`config.mk`:
```
export PLATFORM = asap7
export DESIGN_NAME = dither_readback_tx
export DESIGN_NICKNAME = d
export VERILOG_FILES = /design/src/rtl/dither_readback_tx.sv
export SDC_FILE = /design/constraint.sdc
export NUM_CORES = 1
export LEC_CHECK = 0
export BUFFER_PORTS_ARGS = -buffer_cell BUFx2_ASAP7_75t_R
export CAP_MARGIN = 20
export CORE_MARGIN = 1
export CORE_UTILIZATION = 60
export CORNER = WC
export CTS_BUF_LIST = BUFx8_ASAP7_75t_R
export DETAILED_ROUTE_END_ITERATION = 10
export GPL_TIMING_DRIVEN = 0
export PLACE_DENSITY = 0.8
export SETUP_SLACK_MARGIN = 20.0
export SLEW_MARGIN = 30
export SYNTH_ARGS = -nofsm -noshare
export SYNTH_HDL_FRONTEND = slang
export SYNTH_SLANG_ARGS = --single-unit
```
`constraint.sdc`:
```
# times in ps, capacitances in fF
create_clock -name clk -period 610 [get_ports clk]
set_clock_uncertainty 5 [all_clocks]
set_input_delay 91.5 -clock clk [delete_from_list [all_inputs] [get_ports clk]]
set_output_delay 91.5 -clock clk [all_outputs]
set_load 5 [all_outputs]
```
`src/rtl/dither_readback_tx.sv`:
```
// Readback transmitter: buffers dithered pixels in a FIFO and frames them as sync, data, XOR checksum.
// Define DITHER_TX_PACK_EN to pack one bit per pixel (8 pixels per byte) instead of one byte per pixel.
module dither_readback_tx #(
  parameter int         IMAGEX           = 64,
  parameter int         IMAGEY           = 64,
  parameter int         IMAGE_SIZE       = IMAGEX * IMAGEY,
  parameter int         IMAGE_ADDR_WIDTH = $clog2(IMAGE_SIZE) + 1,
  parameter int         RGB_SIZE         = 8,
  parameter int         FIFO_DEPTH       = 16,
  parameter logic [7:0] SYNC_BYTE        = 8'hA5
) (
  input  logic                        clk,
  input  logic                        rst_n,
  input  logic                        start,
  input  logic [RGB_SIZE-1:0]         pix_data,
  input  logic                        pix_valid,
  output logic                        pix_ready,
  output logic [7:0]                  tx_data,
  output logic                        tx_valid,
  input  logic                        tx_ready,
  output logic                        busy,
  output logic                        frame_done,
  output logic                        pix_err,
  output logic [IMAGE_ADDR_WIDTH-1:0] pix_cnt
);

  localparam int FAW   = $clog2(FIFO_DEPTH);
  localparam int EXT_W = (RGB_SIZE > 8) ? RGB_SIZE : 8;
`ifdef DITHER_TX_PACK_EN
  localparam int DATA_LEN = IMAGE_SIZE / 8;
`else
  localparam int DATA_LEN = IMAGE_SIZE;
`endif
  localparam logic [IMAGE_ADDR_WIDTH-1:0] LP_PIX_MAX   = IMAGE_ADDR_WIDTH'(IMAGE_SIZE);
  localparam logic [IMAGE_ADDR_WIDTH-1:0] LP_LAST_BYTE = IMAGE_ADDR_WIDTH'(DATA_LEN - 1);

  typedef enum logic [2:0] {S_IDLE, S_SYNC, S_STREAM, S_CSUM, S_DONE} state_t;

  state_t                        r_state;
  state_t                        w_next;
  logic [7:0]                    r_tx_data;
  logic                          r_tx_valid;
  logic [IMAGE_ADDR_WIDTH-1:0]   r_pix_cnt;
  logic [IMAGE_ADDR_WIDTH-1:0]   r_sent_cnt;
  logic                          r_pix_err;
  logic [7:0]                    r_csum;
  logic [FAW:0]                  r_wr_ptr;
  logic [FAW:0]                  r_rd_ptr;
  logic [7:0]                    r_mem [FIFO_DEPTH];

  logic                          w_start;
  logic                          w_fifo_full;
  logic                          w_fifo_empty;
  logic                          w_accept;
  logic                          w_push;
  logic [7:0]                    w_push_byte;
  logic                          w_pop;
  logic [7:0]                    w_fifo_out;
  logic                          w_tx_hs;
  logic                          w_out_free;
  logic                          w_last_acc;

  assign w_start      = (r_state == S_IDLE) && start;
  assign w_fifo_empty = (r_wr_ptr == r_rd_ptr);
  assign w_fifo_full  = (r_wr_ptr[FAW] != r_rd_ptr[FAW]) &&
                        (r_wr_ptr[FAW-1:0] == r_rd_ptr[FAW-1:0]);
  assign w_fifo_out   = r_mem[r_rd_ptr[FAW-1:0]];

  // Full flag is the registered one, so a pop never makes room for a same-cycle push.
  assign pix_ready    = busy && !w_fifo_full && (r_pix_cnt < LP_PIX_MAX);
  assign w_accept     = pix_valid && pix_ready;

  assign w_tx_hs      = r_tx_valid && tx_ready;
  assign w_out_free   = !r_tx_valid || tx_ready;
  assign w_pop        = ((r_state == S_SYNC) || (r_state == S_STREAM)) && !w_fifo_empty && w_out_free;
  assign w_last_acc   = (r_state == S_STREAM) && w_tx_hs && (r_sent_cnt == LP_LAST_BYTE);

`ifdef DITHER_TX_PACK_EN
  logic [6:0] r_pack_sh;
  logic [2:0] r_bit_cnt;

  assign w_push      = w_accept && (r_bit_cnt == 3'd7);
  assign w_push_byte = {r_pack_sh, pix_data[RGB_SIZE-1]};

  // First pixel of a group ends up in bit 7.
  always_ff @(posedge clk or negedge rst_n) begin
    if (!rst_n) begin
      r_pack_sh <= '0;
      r_bit_cnt <= '0;
    end else if (w_start) begin
      r_pack_sh <= '0;
      r_bit_cnt <= '0;
    end else if (w_accept) begin
      r_pack_sh <= {r_pack_sh[5:0], pix_data[RGB_SIZE-1]};
      r_bit_cnt <= r_bit_cnt + 3'd1;
    end
  end
`else
  logic [EXT_W-1:0] w_pix_ext;

  assign w_pix_ext   = EXT_W'(pix_data);
  assign w_push      = w_accept;
  assign w_push_byte = w_pix_ext[7:0];
`endif

  always_ff @(posedge clk) begin
    if (w_push) r_mem[r_wr_ptr[FAW-1:0]] <= w_push_byte;
  end

  always_ff @(posedge clk or negedge rst_n) begin
    if (!rst_n) r_state <= S_IDLE;
    else        r_state <= w_next;
  end

  always_comb begin
    w_next = r_state;
    case (r_state)
      S_IDLE:   if (start) w_next = S_SYNC;
      S_SYNC:   if (w_tx_hs) w_next = S_STREAM;
      S_STREAM: if (w_last_acc) w_next = S_CSUM;
      S_CSUM:   if (w_tx_hs) w_next = S_DONE;
      S_DONE:   w_next = S_IDLE;
      default:  w_next = S_IDLE;
    endcase
  end

  always_comb begin
    busy       = (r_state != S_IDLE);
    frame_done = (r_state == S_DONE);
  end

  // Checksum is folded in as bytes enter the output register, so it is final once the last byte is accepted.
  always_ff @(posedge clk or negedge rst_n) begin
    if (!rst_n) begin
      r_tx_data  <= 8'h00;
      r_tx_valid <= 1'b0;
      r_pix_cnt  <= '0;
      r_sent_cnt <= '0;
      r_pix_err  <= 1'b0;
      r_csum     <= 8'h00;
      r_wr_ptr   <= '0;
      r_rd_ptr   <= '0;
    end else if (w_start) begin
      r_tx_data  <= SYNC_BYTE;
      r_tx_valid <= 1'b1;
      r_pix_cnt  <= '0;
      r_sent_cnt <= '0;
      r_pix_err  <= 1'b0;
      r_csum     <= 8'h00;
      r_wr_ptr   <= '0;
      r_rd_ptr   <= '0;
    end else begin
      if ((r_state == S_IDLE) && pix_valid) r_pix_err <= 1'b1;
      if (w_accept) r_pix_cnt <= r_pix_cnt + 1'b1;
      if (w_push)   r_wr_ptr  <= r_wr_ptr + 1'b1;
      if (w_pop) begin
        r_rd_ptr <= r_rd_ptr + 1'b1;
        r_csum   <= r_csum ^ w_fifo_out;
      end
      if ((r_state == S_STREAM) && w_tx_hs) r_sent_cnt <= r_sent_cnt + 1'b1;

      if (w_pop) begin
        r_tx_data  <= w_fifo_out;
        r_tx_valid <= 1'b1;
      end else if (w_last_acc) begin
        r_tx_data  <= r_csum;
        r_tx_valid <= 1'b1;
      end else if (w_tx_hs) begin
        r_tx_valid <= 1'b0;
      end
    end
  end

  assign tx_data  = r_tx_data;
  assign tx_valid = r_tx_valid;
  assign pix_err  = r_pix_err;
  assign pix_cnt  = r_pix_cnt;

endmodule
```
Word level (Yosys, flattened, before mapping)
Memory sizes are Yosys's and may differ from the RTL's.
Cells that the tools add are included.
Storage, ports and cells
  flip-flop bits (word level): 57
  bits in latches: 0
  bits in writable memories: 128
  bits in read-only memories: 0
  bits of input ports: 13
  output and inout bits: 26
  word-level logic and storage cells: 79
  memories: 1
Cells by class
  $add $sub $neg: 4
  multipliers: 0
  div/mod/pow operators: 0
  magnitude comparators: 1
  eq/ne operators: 12
  shifts and indexed selects: 0
  multiplexer cells: 26
  bitwise operators: 1
  reduce and logical (&&, ||, !) cells: 25
Memories
  r_mem: depth 16, bits a word 8, read ports 1, clocked after memory_dff 0, wr ports 1, line 49  | logic [7:0] r_mem [FIFO_DEPTH];
Operator list (count)
  13-bit 2-to-1 mux: 4
  8-bit 2-to-1 mux: 5
  13-bit by 1-bit adder with 13-bit output, second input constant: 2
  5-bit 2-to-1 mux: 4
  13-bit by 12-bit equality test with 1-bit output, second input constant: 1
  13-bit less-than comparator, second input constant: 1
  3-bit 2-to-1 mux: 4
  3-bit one-hot mux with 4 select lines: 1
  1-bit logical AND: 11
  5-bit by 1-bit adder with 5-bit output, second input constant: 2
  1-bit 2-to-1 mux: 8
  2-bit inequality test, second input constant: 4
  2-bit nonzero test: 4
  8-bit XOR: 1
  3-bit by 2-bit equality test with 1-bit output, second input constant: 2
  3-bit nonzero test: 2
  5-bit equality test: 1
  4-bit equality test: 1
  4-bit AND reduction: 1
  4-bit nonzero test: 1
  3-bit by 1-bit equality test with 1-bit output, second input constant: 1
  3-bit equality test, second input constant: 1
  1-bit logical NOT: 3
  3-bit logical NOT: 1
  other kinds (2): 3

Logic depth before layout (Yosys ltp)
Gate-level depths: netlist of run 1.
  word-level depth: 8
  mapped depth: 10
  depth with buffers taken out: 7

Least setup slack after synthesis of run 1
OpenSTA, ideal clock, no wires.
  kind: reg2reg
  from: register r_state[1]
  to: memory r_mem[12][5]
  arrival time: 509.0 ps
  required time: 576.7 ps
  path slack: 67.7 ps
  cell stages (with the launch flop): 11
  buffers on the path: 3
  path through: DFFASRHQNx1 > AND3x2 > INVx2 > AND3x1 > OAI21x1 > BUFx4f > OR4x1 > BUFx3 > BUFx4f > NAND2x1 > OA21x2
On the way
  cells in the longest elaborated chain, start to end: 6
Ends and longest elaborated chain
  start: declaration: line 39  | state_t r_state;
  start signal: assignment: line 112  | else r_state <= w_next;
  3-bit nonzero test: line 128  | busy = (r_state != S_IDLE);
  named net busy: line 21  | output logic busy,
  1-bit logical AND (2 in series): line 70  | assign pix_ready = busy && !w_fifo_full && (r_pix_cnt < LP_PIX_MAX);
  1-bit logical AND: line 71  | assign w_accept = pix_valid && pix_ready;
  1-bit 2-to-1 mux: line 107  | if (w_push) r_mem[r_wr_ptr[FAW-1:0]] <= w_push_byte;
  1-bit 2-to-1 mux (implied by the code): line 107
  end: declaration: line 49
The timed path passes the listed nets, and every way through them passes these cells.

Worst setup path after layout of run 1
  from: register r_rd_ptr[0]
  to: output pix_ready
On the way
  cells in the longest elaborated chain, start to end: 5
Ends and longest elaborated chain
  start: declaration: line 48  | logic [FAW:0] r_rd_ptr;
  start signal: assignment: line 157  | r_rd_ptr <= r_rd_ptr + 1'b1;
  4-bit equality test: line 66  | (r_wr_ptr[FAW-1:0] == r_rd_ptr[FAW-1:0]);
  1-bit logical AND: line 65  | assign w_fifo_full = (r_wr_ptr[FAW] != r_rd_ptr[FAW]) &&
  1-bit logical NOT: line 70
  1-bit logical AND (2 in series): line 70
  end: declaration: line 17  | output logic pix_ready,
Every way passes these cells.

==> results of run 1 <==
[sequential cells by signal (all words and copies together) (netlist names), 3 cells and up]
name        count
r_sent_cnt     13
tx_data         8
pix_cnt        13
r_state         3
r_mem         128
r_rd_ptr        5
r_csum          8
r_wr_ptr        5
[metrics by stage]
stage / power [uW] / worst slack [ps] / util / hold WS, ps / instances
2_1_floorplan: 1110 / 67.7 / - / 58.3 / 1037
3_5_place_dp: 1200 / 44.1 / 0.656 / 78.4 / 1185
4_1_cts: 1400 / 28.0 / 0.684 / 19.2 / 1218
5_1_grt: 1450 / 20.3 / 0.686 / 18.1 / 1222
3_3_place_gp: 1200 / 44.1 / 0.654 / 78.0 / 1183
6_report: 1410 / 34.1 / 0.686 / 20.3 / 1222
[cell usage after synthesis (all sizes together)]
| cell type | number | area [um2] |
|---|---|---|
| AOI22 | 3 | 0.437 |
| OAI21 | 15 | 1.75 |
| NOR3 | 1 | 0.160 |
| OR5 | 8 | 0.933 |
| AND2 | 26 | 2.27 |
| AO33 | 8 | 1.17 |
| AO21 | 14 | 1.22 |
| AOI21 | 2 | 0.233 |
| NOR2 | 9 | 0.787 |
| AOI211 | 1 | 0.175 |
| OA21 | 135 | 13.8 |
| XOR2 | 12 | 1.92 |
| OAI22 | 1 | 0.146 |
| TIEHI | 1 | 0.0437 |
| DFFASRHQN | 57 | 21.6 |
| OR4 | 18 | 1.85 |
| XNOR2 | 14 | 2.25 |
| AO221 | 1 | 0.146 |
| AND5 | 1 | 0.117 |
| OR2 | 12 | 1.17 |
| INV | 85 | 3.73 |
| OA33 | 7 | 1.02 |
| AND3 | 27 | 2.38 |
| NAND2 | 221 | 19.3 |
| DFFHQN | 128 | 37.3 |
| OR3 | 27 | 2.39 |
| AO32 | 2 | 0.233 |
| OA211 | 62 | 7.23 |
| BUF | 83 | 6.82 |
[metal layers]
| layer | track usage | vias up |
|---|---|---|
| M7 | 0 | - |
| M4 | 0.0252 | 58 |
| M1 | - | 3455 |
| M2 | 0.277 | 5041 |
| M3 | 0.239 | 587 |
| M6 | 0 | 0 |
| M5 | 0.0149 | 0 |
[logic make-up after synthesis]
| group | after synthesis | share of synthesized area |
|---|---|---|
| compound gates | 251 | 0.208 |
| xor+xnor | 26 | 0.0314 |
| buf+inv | 168 | 0.0796 |
| flops | 185 | 0.444 |
| other cells | 1 | 0.000330 |
| simple gates | 350 | 0.237 |
[repair_timing]
item / CTS / global route
hold buffers: 1 / 0
endpoints found under the hold margin: 5 / 0
setup endpoints to repair: 0 / 1
gates resized for setup: 0 / 5
setup buffers: 0 / 4
[final timing paths]
| path | to | slack, ps | cells after the start |
|---|---|---|---|
| max | pix_ready | 34 | 5 |
| min | r_sent_cnt[3]$_DFFE_PN0P_ | 20 | 2 |
| max reg2reg | r_mem[1][6]$_DFFE_PP_ | 34 | 10 |
| min reg2reg | tx_data[5]$_DFFE_PN0P_ | 77 | 1 |
| max in group asynchronous | r_wr_ptr[3]$_DFFE_PN0P_ | 495 | 3 |
| min in group clk | r_state[2]$_DFFE_PN0P_ | 32 | 2 |
[cell usage in the layout (no fill, tap or decap), types with 3 or more instances in the layout]
cell type / instances
AO21x1: 14
BUFx3: 14
INVx5: 3
CKINVDCx8: 3
BUFx2: 98
OR4x1: 17
NOR2x1: 9
BUFx4f: 8
AO33x2: 8
OR2x2: 10
OAI21x1: 15
INVx1: 84
NAND2x1: 221
AND3x1: 26
BUFx6f: 5
AOI22x1: 3
OR3x1: 25
DFFASRHQNx1: 57
DFFHQNx1: 128
XOR2x2: 12
OA211x2: 62
TIEHIx1: 57
AND2x2: 26
XNOR2x2: 14
OA33x2: 7
OR5x1: 8
OA21x2: 135
BUFx8: 17
[power breakdown]
| part | leakage (uW) | internal [uW] | switching [uW] |
|---|---|---|---|
| clock network | 0.0841 | 87.4 | 114 |
| registers | 0.545 | 441 | 76.2 |
| logic | 1.03 | 366 | 324 |
| total | 1.66 | 895 | 515 |
[final cells by class]
type / count / area, um2 / area share
tap: 108 / 3.15 / 0.0213
tie: 57 / 2.49 / 0.0168
buffer: 83 / 6.97 / 0.0471
inverter: 85 / 3.73 / 0.0252
timing repair buffer: 45 / 3.69 / 0.0249
sequential: 185 / 58.9 / 0.398
multi-input combinational: 627 / 63.1 / 0.426
clock inverter: 15 / 2.99 / 0.0202
clock buffer: 17 / 2.97 / 0.0201
==> impl_metrics.ini, run 1 <==
[critical_path]
timing.setup.critical_path_class = reg2out
cpMostUsedCell = BUFx2
critPathMaxFanout = 4
critical_path.max_stage_delay_ps = 121
critical_path.n_buffers_inverters = 2
critPathRequiredTime_ps = 514
worst_r2r_startpoint = r_state[1]$_DFFE_PN0P_
critical-path-top-delay-family = flip-flops
critPathCaptureType = output port
worstPathCellList = XOR2x2, OR4x2, OA211x2, BUFx2, BUFx2
cp.arrival_ps = 479
worst_setup_path_startpoint = r_rd_ptr[0]$_DFFE_PN0P_
element_type_at_the_critical_path_start = flop
cpMaxStageDelayCell = DFFASRHQNx1

[detailed_routing]
detail_route.wl_per_cell_um = 2.18
ant_nets = 0
wl_m4_um = 260
dr.pass1.iters = 4
postRouteWirelength_um = 2670
drt-m2-wl_um = 1020
highest_layer = M5
m3_wirelength_um = 1360
ratio_of_routed_vias_to_standard_cells = 7.48
route.vias.total = 9141
first_iter_violations = 203
drc = 0

[floorplan]
placeableCoreArea_um2 = 216
rows = 54
die_x_um = 16.9
die_h_um = 16.9
design.portCount = 39
die_area_um2 = 284
start_util = 0.615

[cells_and_area]
fillerInstances = 1149
area_growth_syn_to_layout_pct = 11.6
drive_above_1_share = 0.396
num_antenna_cells = 0
finalNetCount = 1114
design_area_um2 = 148

[cts]
clk_pin_slew_ps = 32
cts_sinks = 185
cts.htree.levels = 4
cts_max_path_buffers = 2
tritoncts = done
clock_network_latency_to_the_later_pin_of_the_worst_skew_pair_ps = 97
cell_at_the_root_of_the_clock_tree = BUFx8
tritoncts.num_buffers = 17

[yosys]
avgSynthCellArea_um2 = 0.135
seq_area_frac_synth = 0.444
synth-warning-count = 1
yosys_register_bits = 185
synthDistinctLibCells = 38
postSynthCellCount = 981
mappedNetlistArea_um2 = 133

[global_routing]
wire_length_of_the_first_global_routing_pass_um = 4130
maximum_number_of_pins_on_one_net_before_global_route_repair = 22
gr-usage-all-layers = 0.115
grt_pass1_vias = 7984
overflow = 0

[sta]
ratio_of_final_minimum_period_to_clock_period = 0.944
max-slew-margin-rel = 0.618
fmax_mhz = 1740
final-hold-violation-count = 0
setup_total_negative_slack_ps = 0
finalWorstPathRequiredPeriod_ps = 576
final_setup_viols = 0
unrepaired_setup_endpoints_after_global_routing = false
worst_slew_pin_slew_ps = 122
slew_violations = 0

[min_path]
worst_hold_path_type = in2async

[power_and_ir_drop]
power_density_nw_per_um2 = 9540
power.leakage_uw = 1.66
worst_ir_drop_vdd_mv = 4.22

[status]
run_status = finished, final reports clean

[placement]
placed_cell_area_um2 = 142
global_placer_s_final_weighted_congestion = 0.603
hpwl_um = 1920
port-buffer-count = 38

[flow_run]
max_cap_viols = 0
(Power assumes the default switching activity.)
==> run 2: changes to the inputs <==
Settings changed: CELL_PAD_IN_SITES_DETAIL_PLACEMENT set to 2, CELL_PAD_IN_SITES_GLOBAL_PLACEMENT set to 2, CORE_UTILIZATION 60 to 43, PLACE_DENSITY 0.8 to not set, PLACE_DENSITY_LB_ADDON set to 0.1.
==> run 2 against run 1 <==
  * Register-to-register slack gained 7 ps
  * Wire length up 21%
  * Sequential power barely moved
  * First-iteration DRC count shrank 39%
  * Via count is 0.86% higher
  * Global-route usage fell by 1.2 points
  * Die area up 35%
  * Largest power group unchanged
  * Worst hold slack got worse by 0.68 ps
  * Final cell count is 2.4% higher
  * Largest cell class unchanged
  * Power increased by 0.75%
  * Worst setup slack better by 1.4 ps
  * Sequential share of layout area is 0.075 points higher
==> impl_metrics.ini, run 2 (synthesis gave the netlist of run 1 again) <==
[status]
run_status = finished, final reports clean

[placement]
hpwl_um = 2350
port-buffer-count = 38
global_placer_s_final_weighted_congestion = 0.565
place.detailed.instances = 1205

[cells_and_area]
finalNetCount = 1123
layout.cells.most_common = NAND2x1
drive_above_1_share = 0.400
stdcell_count = 1251
num_antenna_cells = 0
postLayoutCoreUtil = 0.489
final_cell_mix = 221 x NAND2x1, 135 x OA21x2, 128 x DFFHQNx1, 106 x BUFx2, 85 x INVx1
fillerInstances = 1958
flip_flop_count_of_the_largest_register_after_layout = 128
area_growth_syn_to_layout_pct = 11.4

[cts]
cell_at_the_root_of_the_clock_tree = BUFx8
tritoncts = done
tritoncts.num_buffers = 17
cts_max_path_buffers = 2
clk_pin_slew_ps = 28
cts.htree.levels = 4
clock_network_latency_to_the_later_pin_of_the_worst_skew_pair_ps = 97
cts_sinks = 185

[global_routing]
grt_use_m3 = 0.215
grt.m4_usage = 0.0161
global_route.peak_usage_layer = M2
grt_pass1_vias = 8511
wire_length_of_the_first_global_routing_pass_um = 4850
gr-usage-all-layers = 0.103
m2_usage = 0.248
overflow = 0
maximum_number_of_pins_on_one_net_before_global_route_repair = 26

[critical_path]
critical_path.n_buffers_inverters = 3
critPathCaptureType = output port
timing.setup.critical_path_class = reg2out
reg2reg_setup_slack_ps = 41
worstReg2RegEnd = r_mem[10][6]$_DFFE_PP_
element_type_at_the_critical_path_start = flop
critical_path.max_stage_delay_ps = 89
cpMostUsedCell = BUFx2
critPathMaxFanout = 5
critPathRequiredTime_ps = 514
timing.reg2reg.worst_path_depth = 10
cp.arrival_ps = 478
cpMaxStageDelayCell = DFFASRHQNx1
worstPathCellList = BUFx2, XOR2x2, OR4x2, OA211x2, BUFx2, BUFx2
worst_r2r_startpoint = r_state[0]$_DFFE_PN0P_
critical-path-top-delay-family = buffers and inverters

[floorplan]
start_util = 0.439
die_area_um2 = 383
die_h_um = 19.6
placeableCoreArea_um2 = 302
rows = 64
design.portCount = 39
die_x_um = 19.6

[power_and_ir_drop]
power_density_nw_per_um2 = 9620
design_power_total_uw = 1420
power.leakage_uw = 1.66
worst_ir_drop_vdd_mv = 2.97

[sta]
fmax_mhz = 1740
slew_violations = 0
ratio_of_final_minimum_period_to_clock_period = 0.942
worst_slew_pin_slew_ps = 126
finalWorstPathRequiredPeriod_ps = 575
final-hold-violation-count = 0
unrepaired_setup_endpoints_after_global_routing = false
setup_total_negative_slack_ps = 0
max-slew-margin-rel = 0.606
final_setup_viols = 0

[min_path]
worst_hold_path_type = in2async

[detailed_routing]
ratio_of_routed_vias_to_standard_cells = 7.37
first_iter_violations = 123
detail_route.wl_per_cell_um = 2.58
ant_nets = 0
drc = 0
route.vias.total = 9220
postRouteWirelength_um = 3230
dr.pass1.iters = 3

[flow_run]
max_cap_viols = 0
run 2: changes by cell type in the layout (fill, tap and decap cells not counted), sizes merged:
| cell | change |
|---|---|
| INV | +7 |
| CKINVDC | -7 |
| BUF | +9 |
run 2: layer usage:
metal	wire (um)	vias up
M6	0	0
M1	-	3473
M7	0	-
M2	1390	5426
M4	151	36
M5	44	0
M3	1650	285
run 2: timing repair:
item	in CTS	in global routing
resized for setup	0	5
endpoints found under the setup margin	0	71
setup buffers	0	13
hold buffers	1	0
hold endpoints to repair	12	0
run 2: how the worst max path moves through the flow:
stage | startpoint | to | slack, ps | cells after the start
4_1_cts | r_wr_ptr[0]$_DFFE_PN0P_ | pix_ready | 21 | 5
3_3_place_gp | r_wr_ptr[0]$_DFFE_PN0P_ | r_mem[0][5]$_DFFE_PP_ | 31 | 8
6_report | r_rd_ptr[1]$_DFFE_PN0P_ | pix_ready | 35 | 6
3_5_place_dp | r_state[1]$_DFFE_PN0P_ | r_mem[6][7]$_DFFE_PP_ | 23 | 10
5_1_grt | r_rd_ptr[1]$_DFFE_PN0P_ | pix_ready | 19 | 6
2_1_floorplan | r_state[1]$_DFFE_PN0P_ | r_mem[12][5]$_DFFE_PP_ | 68 | 10
run 2: power by group:
part | switching (uW) | internal, uW
clock network | 107 | 83.4
registers | 76.0 | 441
logic | 339 | 374
total | 522 | 899
run 2: worst register-to-register path, delay by kind of cell, from the launching register on:
kind / cells / stage delay, ps
AOI/OAI and AO/OA: 2 / 57
buffers and inverters: 4 / 172
DFF: 1 / 116
and+or+nand+nor: 4 / 201
run 2: cell type report:
class | count | area (um2) | area share
Multi-Input combinational cell | 627 | 63.1 | 0.427
Sequential cell | 185 | 58.9 | 0.399
Buffer | 83 | 7.01 | 0.0475
Timing Repair Buffer | 54 | 4.49 | 0.0304
Inverter | 85 | 3.73 | 0.0253
Tap cell | 128 | 3.73 | 0.0253
Clock buffer | 17 | 2.97 | 0.0201
Tie cell | 57 | 2.49 | 0.0169
Clock inverter | 15 | 1.28 | 0.00868
run 2: per-stage QoR:
step	hold slack, ps	area (um2)	setup slack (ps)
5_1_grt	13.0	148	19.1
3_3_place_gp	77.2	142	30.8
3_5_place_dp	78.7	142	23.2
2_1_floorplan	58.3	135	67.7
4_1_cts	16.1	147	21.0
6_report	19.6	148	35.5
==> run 3: changes to the inputs <==
Settings changed: ABC_AREA set to 1.
==> run 3 against run 2 <==
  * Critical endpoint is now pix_cnt[9]$_DFFE_PN0P_
  * Wire length grew 32%
  * Area after synthesis grew 19%
  * Worst setup slack better by 8.7 ps
  * Utilization is 1.2 points lower
  * Largest power group unchanged
  * Highest routed layer unchanged
  * Largest cell class unchanged
  * Non-clock buffer count is 3 higher
  * Clock power about the same
  * Sequential share of layout area is 5.7 points lower
  * Worst hold slack got worse by 2.1 ps
  * Die area is 17% higher
==> impl_metrics.ini, run 3 <==
[detailed_routing]
ratio_of_routed_vias_to_standard_cells = 7.66
drc = 0
route.vias.total = 11800
detail_route.wl_per_cell_um = 2.76
ant_nets = 0
dr.pass1.iters = 4
first_iter_violations = 205
postRouteWirelength_um = 4250

[global_routing]
wire_length_of_the_first_global_routing_pass_um = 6390
grt.m4_usage = 0.0181
maximum_number_of_pins_on_one_net_before_global_route_repair = 25
gr-usage-all-layers = 0.115
grt_pass1_vias = 11100
m2_usage = 0.271
grt_use_m3 = 0.247
global_route.peak_usage_layer = M2
overflow = 0

[status]
run_status = finished, final reports clean

[sta]
slew_violations = 0
ratio_of_final_minimum_period_to_clock_period = 0.928
setup_total_negative_slack_ps = 0
max-slew-margin-rel = 0.361
final-hold-violation-count = 0
fmax_mhz = 1770
finalWorstPathRequiredPeriod_ps = 566
final_setup_viols = 0
unrepaired_setup_endpoints_after_global_routing = false
timing.hold.ws_ps = 17.4
worst_slew_pin_slew_ps = 204

[cts]
cts_max_path_buffers = 2
tritoncts.num_buffers = 17
cts_sinks = 185
cell_at_the_root_of_the_clock_tree = BUFx8
clock_network_latency_to_the_later_pin_of_the_worst_skew_pair_ps = 96
cts.htree.levels = 4
tritoncts = done
clk_pin_slew_ps = 28

[yosys]
synth.largest_area_cell = DFFHQNx1
mappedNetlistArea_um2 = 158
synth_top_cells_by_count = 209 x NOR2x1, 159 x NAND2x1, 143 x AO21x1
synthSimpleGateAreaFrac = 0.324
postSynth.topFlopCell = DFFHQNx1
post_synth_fa_ha_maj_area_fraction = 0
synthDominantCellAreaShare = 0.237
yosys_register_bits = 185
synthTopCellsByArea = DFFHQNx1 24%, DFFASRHQNx1 14%, NOR2x1 12%, NAND2x1 8.8%, OAI21x1 8.5%
synth.most_common_cell = NOR2x1
avgSynthCellArea_um2 = 0.124
synth-warning-count = 1
async_flop_share = 0.308
seq_area_frac_synth = 0.374
synthDistinctLibCells = 32
synth_compound_area_frac = 0.218
postSynthCellCount = 1270
largest_family_of_logic_cells_by_synthesized_area = simple AND/OR/NAND/NOR gates
yosys.area_share.xor_xnor = 0.0103

[floorplan]
die_x_um = 21.2
placeableCoreArea_um2 = 361
die_h_um = 21.2
start_util = 0.437
rows = 70
design.portCount = 39
die_area_um2 = 447

[critical_path]
cpMaxStageDelayCell = DFFASRHQNx1
critPathRequiredTime_ps = 670
worstPathCellList = XOR2x2, NOR2x1, NAND2x1, OAI21x1, BUFx2, BUFx2, OAI21x1, BUFx3, NAND2x1, NAND2x1
element_type_at_the_critical_path_start = flop
critical_path.max_stage_delay_ps = 127
critPathCaptureType = flop
cpMostUsedCell = NAND2x1
critPathMaxFanout = 10
cp.arrival_ps = 626
timing.setup.critical_path_class = reg2reg

[placement]
global_placer_s_final_weighted_congestion = 0.590
place.detailed.instances = 1506
port-buffer-count = 38
hpwl_um = 3120

[cells_and_area]
layout.cells.most_common = NOR2x1
flip_flop_count_of_the_largest_register_after_layout = 128
final_cell_mix = 209 x NOR2x1, 159 x NAND2x1, 143 x AO21x1, 128 x DFFHQNx1, 120 x OR4x1
drive_above_1_share = 0.152
num_antenna_cells = 0
area_growth_syn_to_layout_pct = 9.12
stdcell_count = 1541
finalNetCount = 1401

[power_and_ir_drop]
power.leakage_uw = 1.72
power_density_nw_per_um2 = 10600
worst_ir_drop_vdd_mv = 2.31
design_power_total_uw = 1820

[min_path]
worst_hold_path_type = in2async

[flow_run]
max_cap_viols = 0
==> run 3: cell types whose count changed after synthesis, sizes merged, moves of 60 or more <==
cell / delta
AO21: +129
NOR2: +200
OAI21: +100
NAND2: -60
OA21: -128
OR4: +102
==> run 3: area by class of cell <==
cell class | count | area (um2)
tie cells | 57 | 2.49
inverters | 93 | 4.08
fillers | 2447 | 189
plain buffers | 97 | 7.65
multi-input cells | 894 | 87.1
clock inverters | 14 | 1.04
repair buffers | 43 | 3.60
well taps | 140 | 4.08
clock buffers | 18 | 3.15
flip-flops and latches | 185 | 58.9
==> run 3: where the power goes <==
part           internal (uW)  switching [uW]  total [uW]
Combinational            387             627        1020
Clock                   85.2             106         192
Sequential               511            98.8         610
Total                    984             833        1820
==> run 3: worst max-delay path: cells and delay by family, from the launching register on <==
| family | cells | cell delay, ps |
|---|---|---|
| buffers and inverters | 3 | 151 |
| flip-flops | 1 | 127 |
| AO/OA/AOI/OAI | 2 | 91 |
| AND/OR/NAND/NOR | 4 | 89 |
| XOR/XNOR | 1 | 69 |
==> run 3: path summary, 6_finish.rpt <==
| check | startpoint | end | slack (ps) | cells after the start |
|---|---|---|---|---|
| hold / removal | rst_n | pix_cnt[5]$_DFFE_PN0P_ | 17 | 2 |
| max in group asynchronous | rst_n | r_state[1]$_DFFE_PN0P_ | 460 | 4 |
| setup / recovery | r_wr_ptr[1]$_DFFE_PN0P_ | pix_cnt[9]$_DFFE_PN0P_ | 44 | 10 |
| setup reg to reg | r_wr_ptr[1]$_DFFE_PN0P_ | pix_cnt[9]$_DFFE_PN0P_ | 44 | 10 |
| min in group clk | tx_ready | tx_valid$_DFFE_PN0P_ | 46 | 3 |
| hold reg to reg | r_mem[15][1]$_DFFE_PP_ | r_mem[15][1]$_DFFE_PP_ | 92 | 2 |
==> run 3: layer usage <==
metal / share of wire / routed length, um
M2: 0.41 / 1750
M3: 0.52 / 2210
M4: 0.055 / 233
M5: 0.015 / 64
M6: 0 / 0
M7: 0 / 0
==> run 3: repair_timing <==
item,in CTS,in global routing
endpoints found under the hold margin,13,0
resized for setup,2,0
setup buffers,2,0
endpoints found under the setup margin,1,0
hold buffers,1,0
==> run 3: kinds of logic (layout without fill, tap and decap cells) <==
| logic type | Yosys count | count (layout) |
|---|---|---|
| buf+inv | 190 | 265 |
| xor+xnor | 10 | 10 |
| flops | 185 | 185 |
| compound gates | 329 | 329 |
| simple gates | 555 | 555 |
| other cells | 1 | 57 |
==> run 3: through the flow <==
step / setup WS, ps / utilization / area, um2
after floorplan: 128 / - / 160
after global placement: 77.2 / 0.462 / 167
after detailed placement: 73.6 / 0.464 / 168
after CTS: 47.3 / 0.476 / 172
after global routing: 24.3 / 0.476 / 172
final: 44.2 / 0.476 / 172
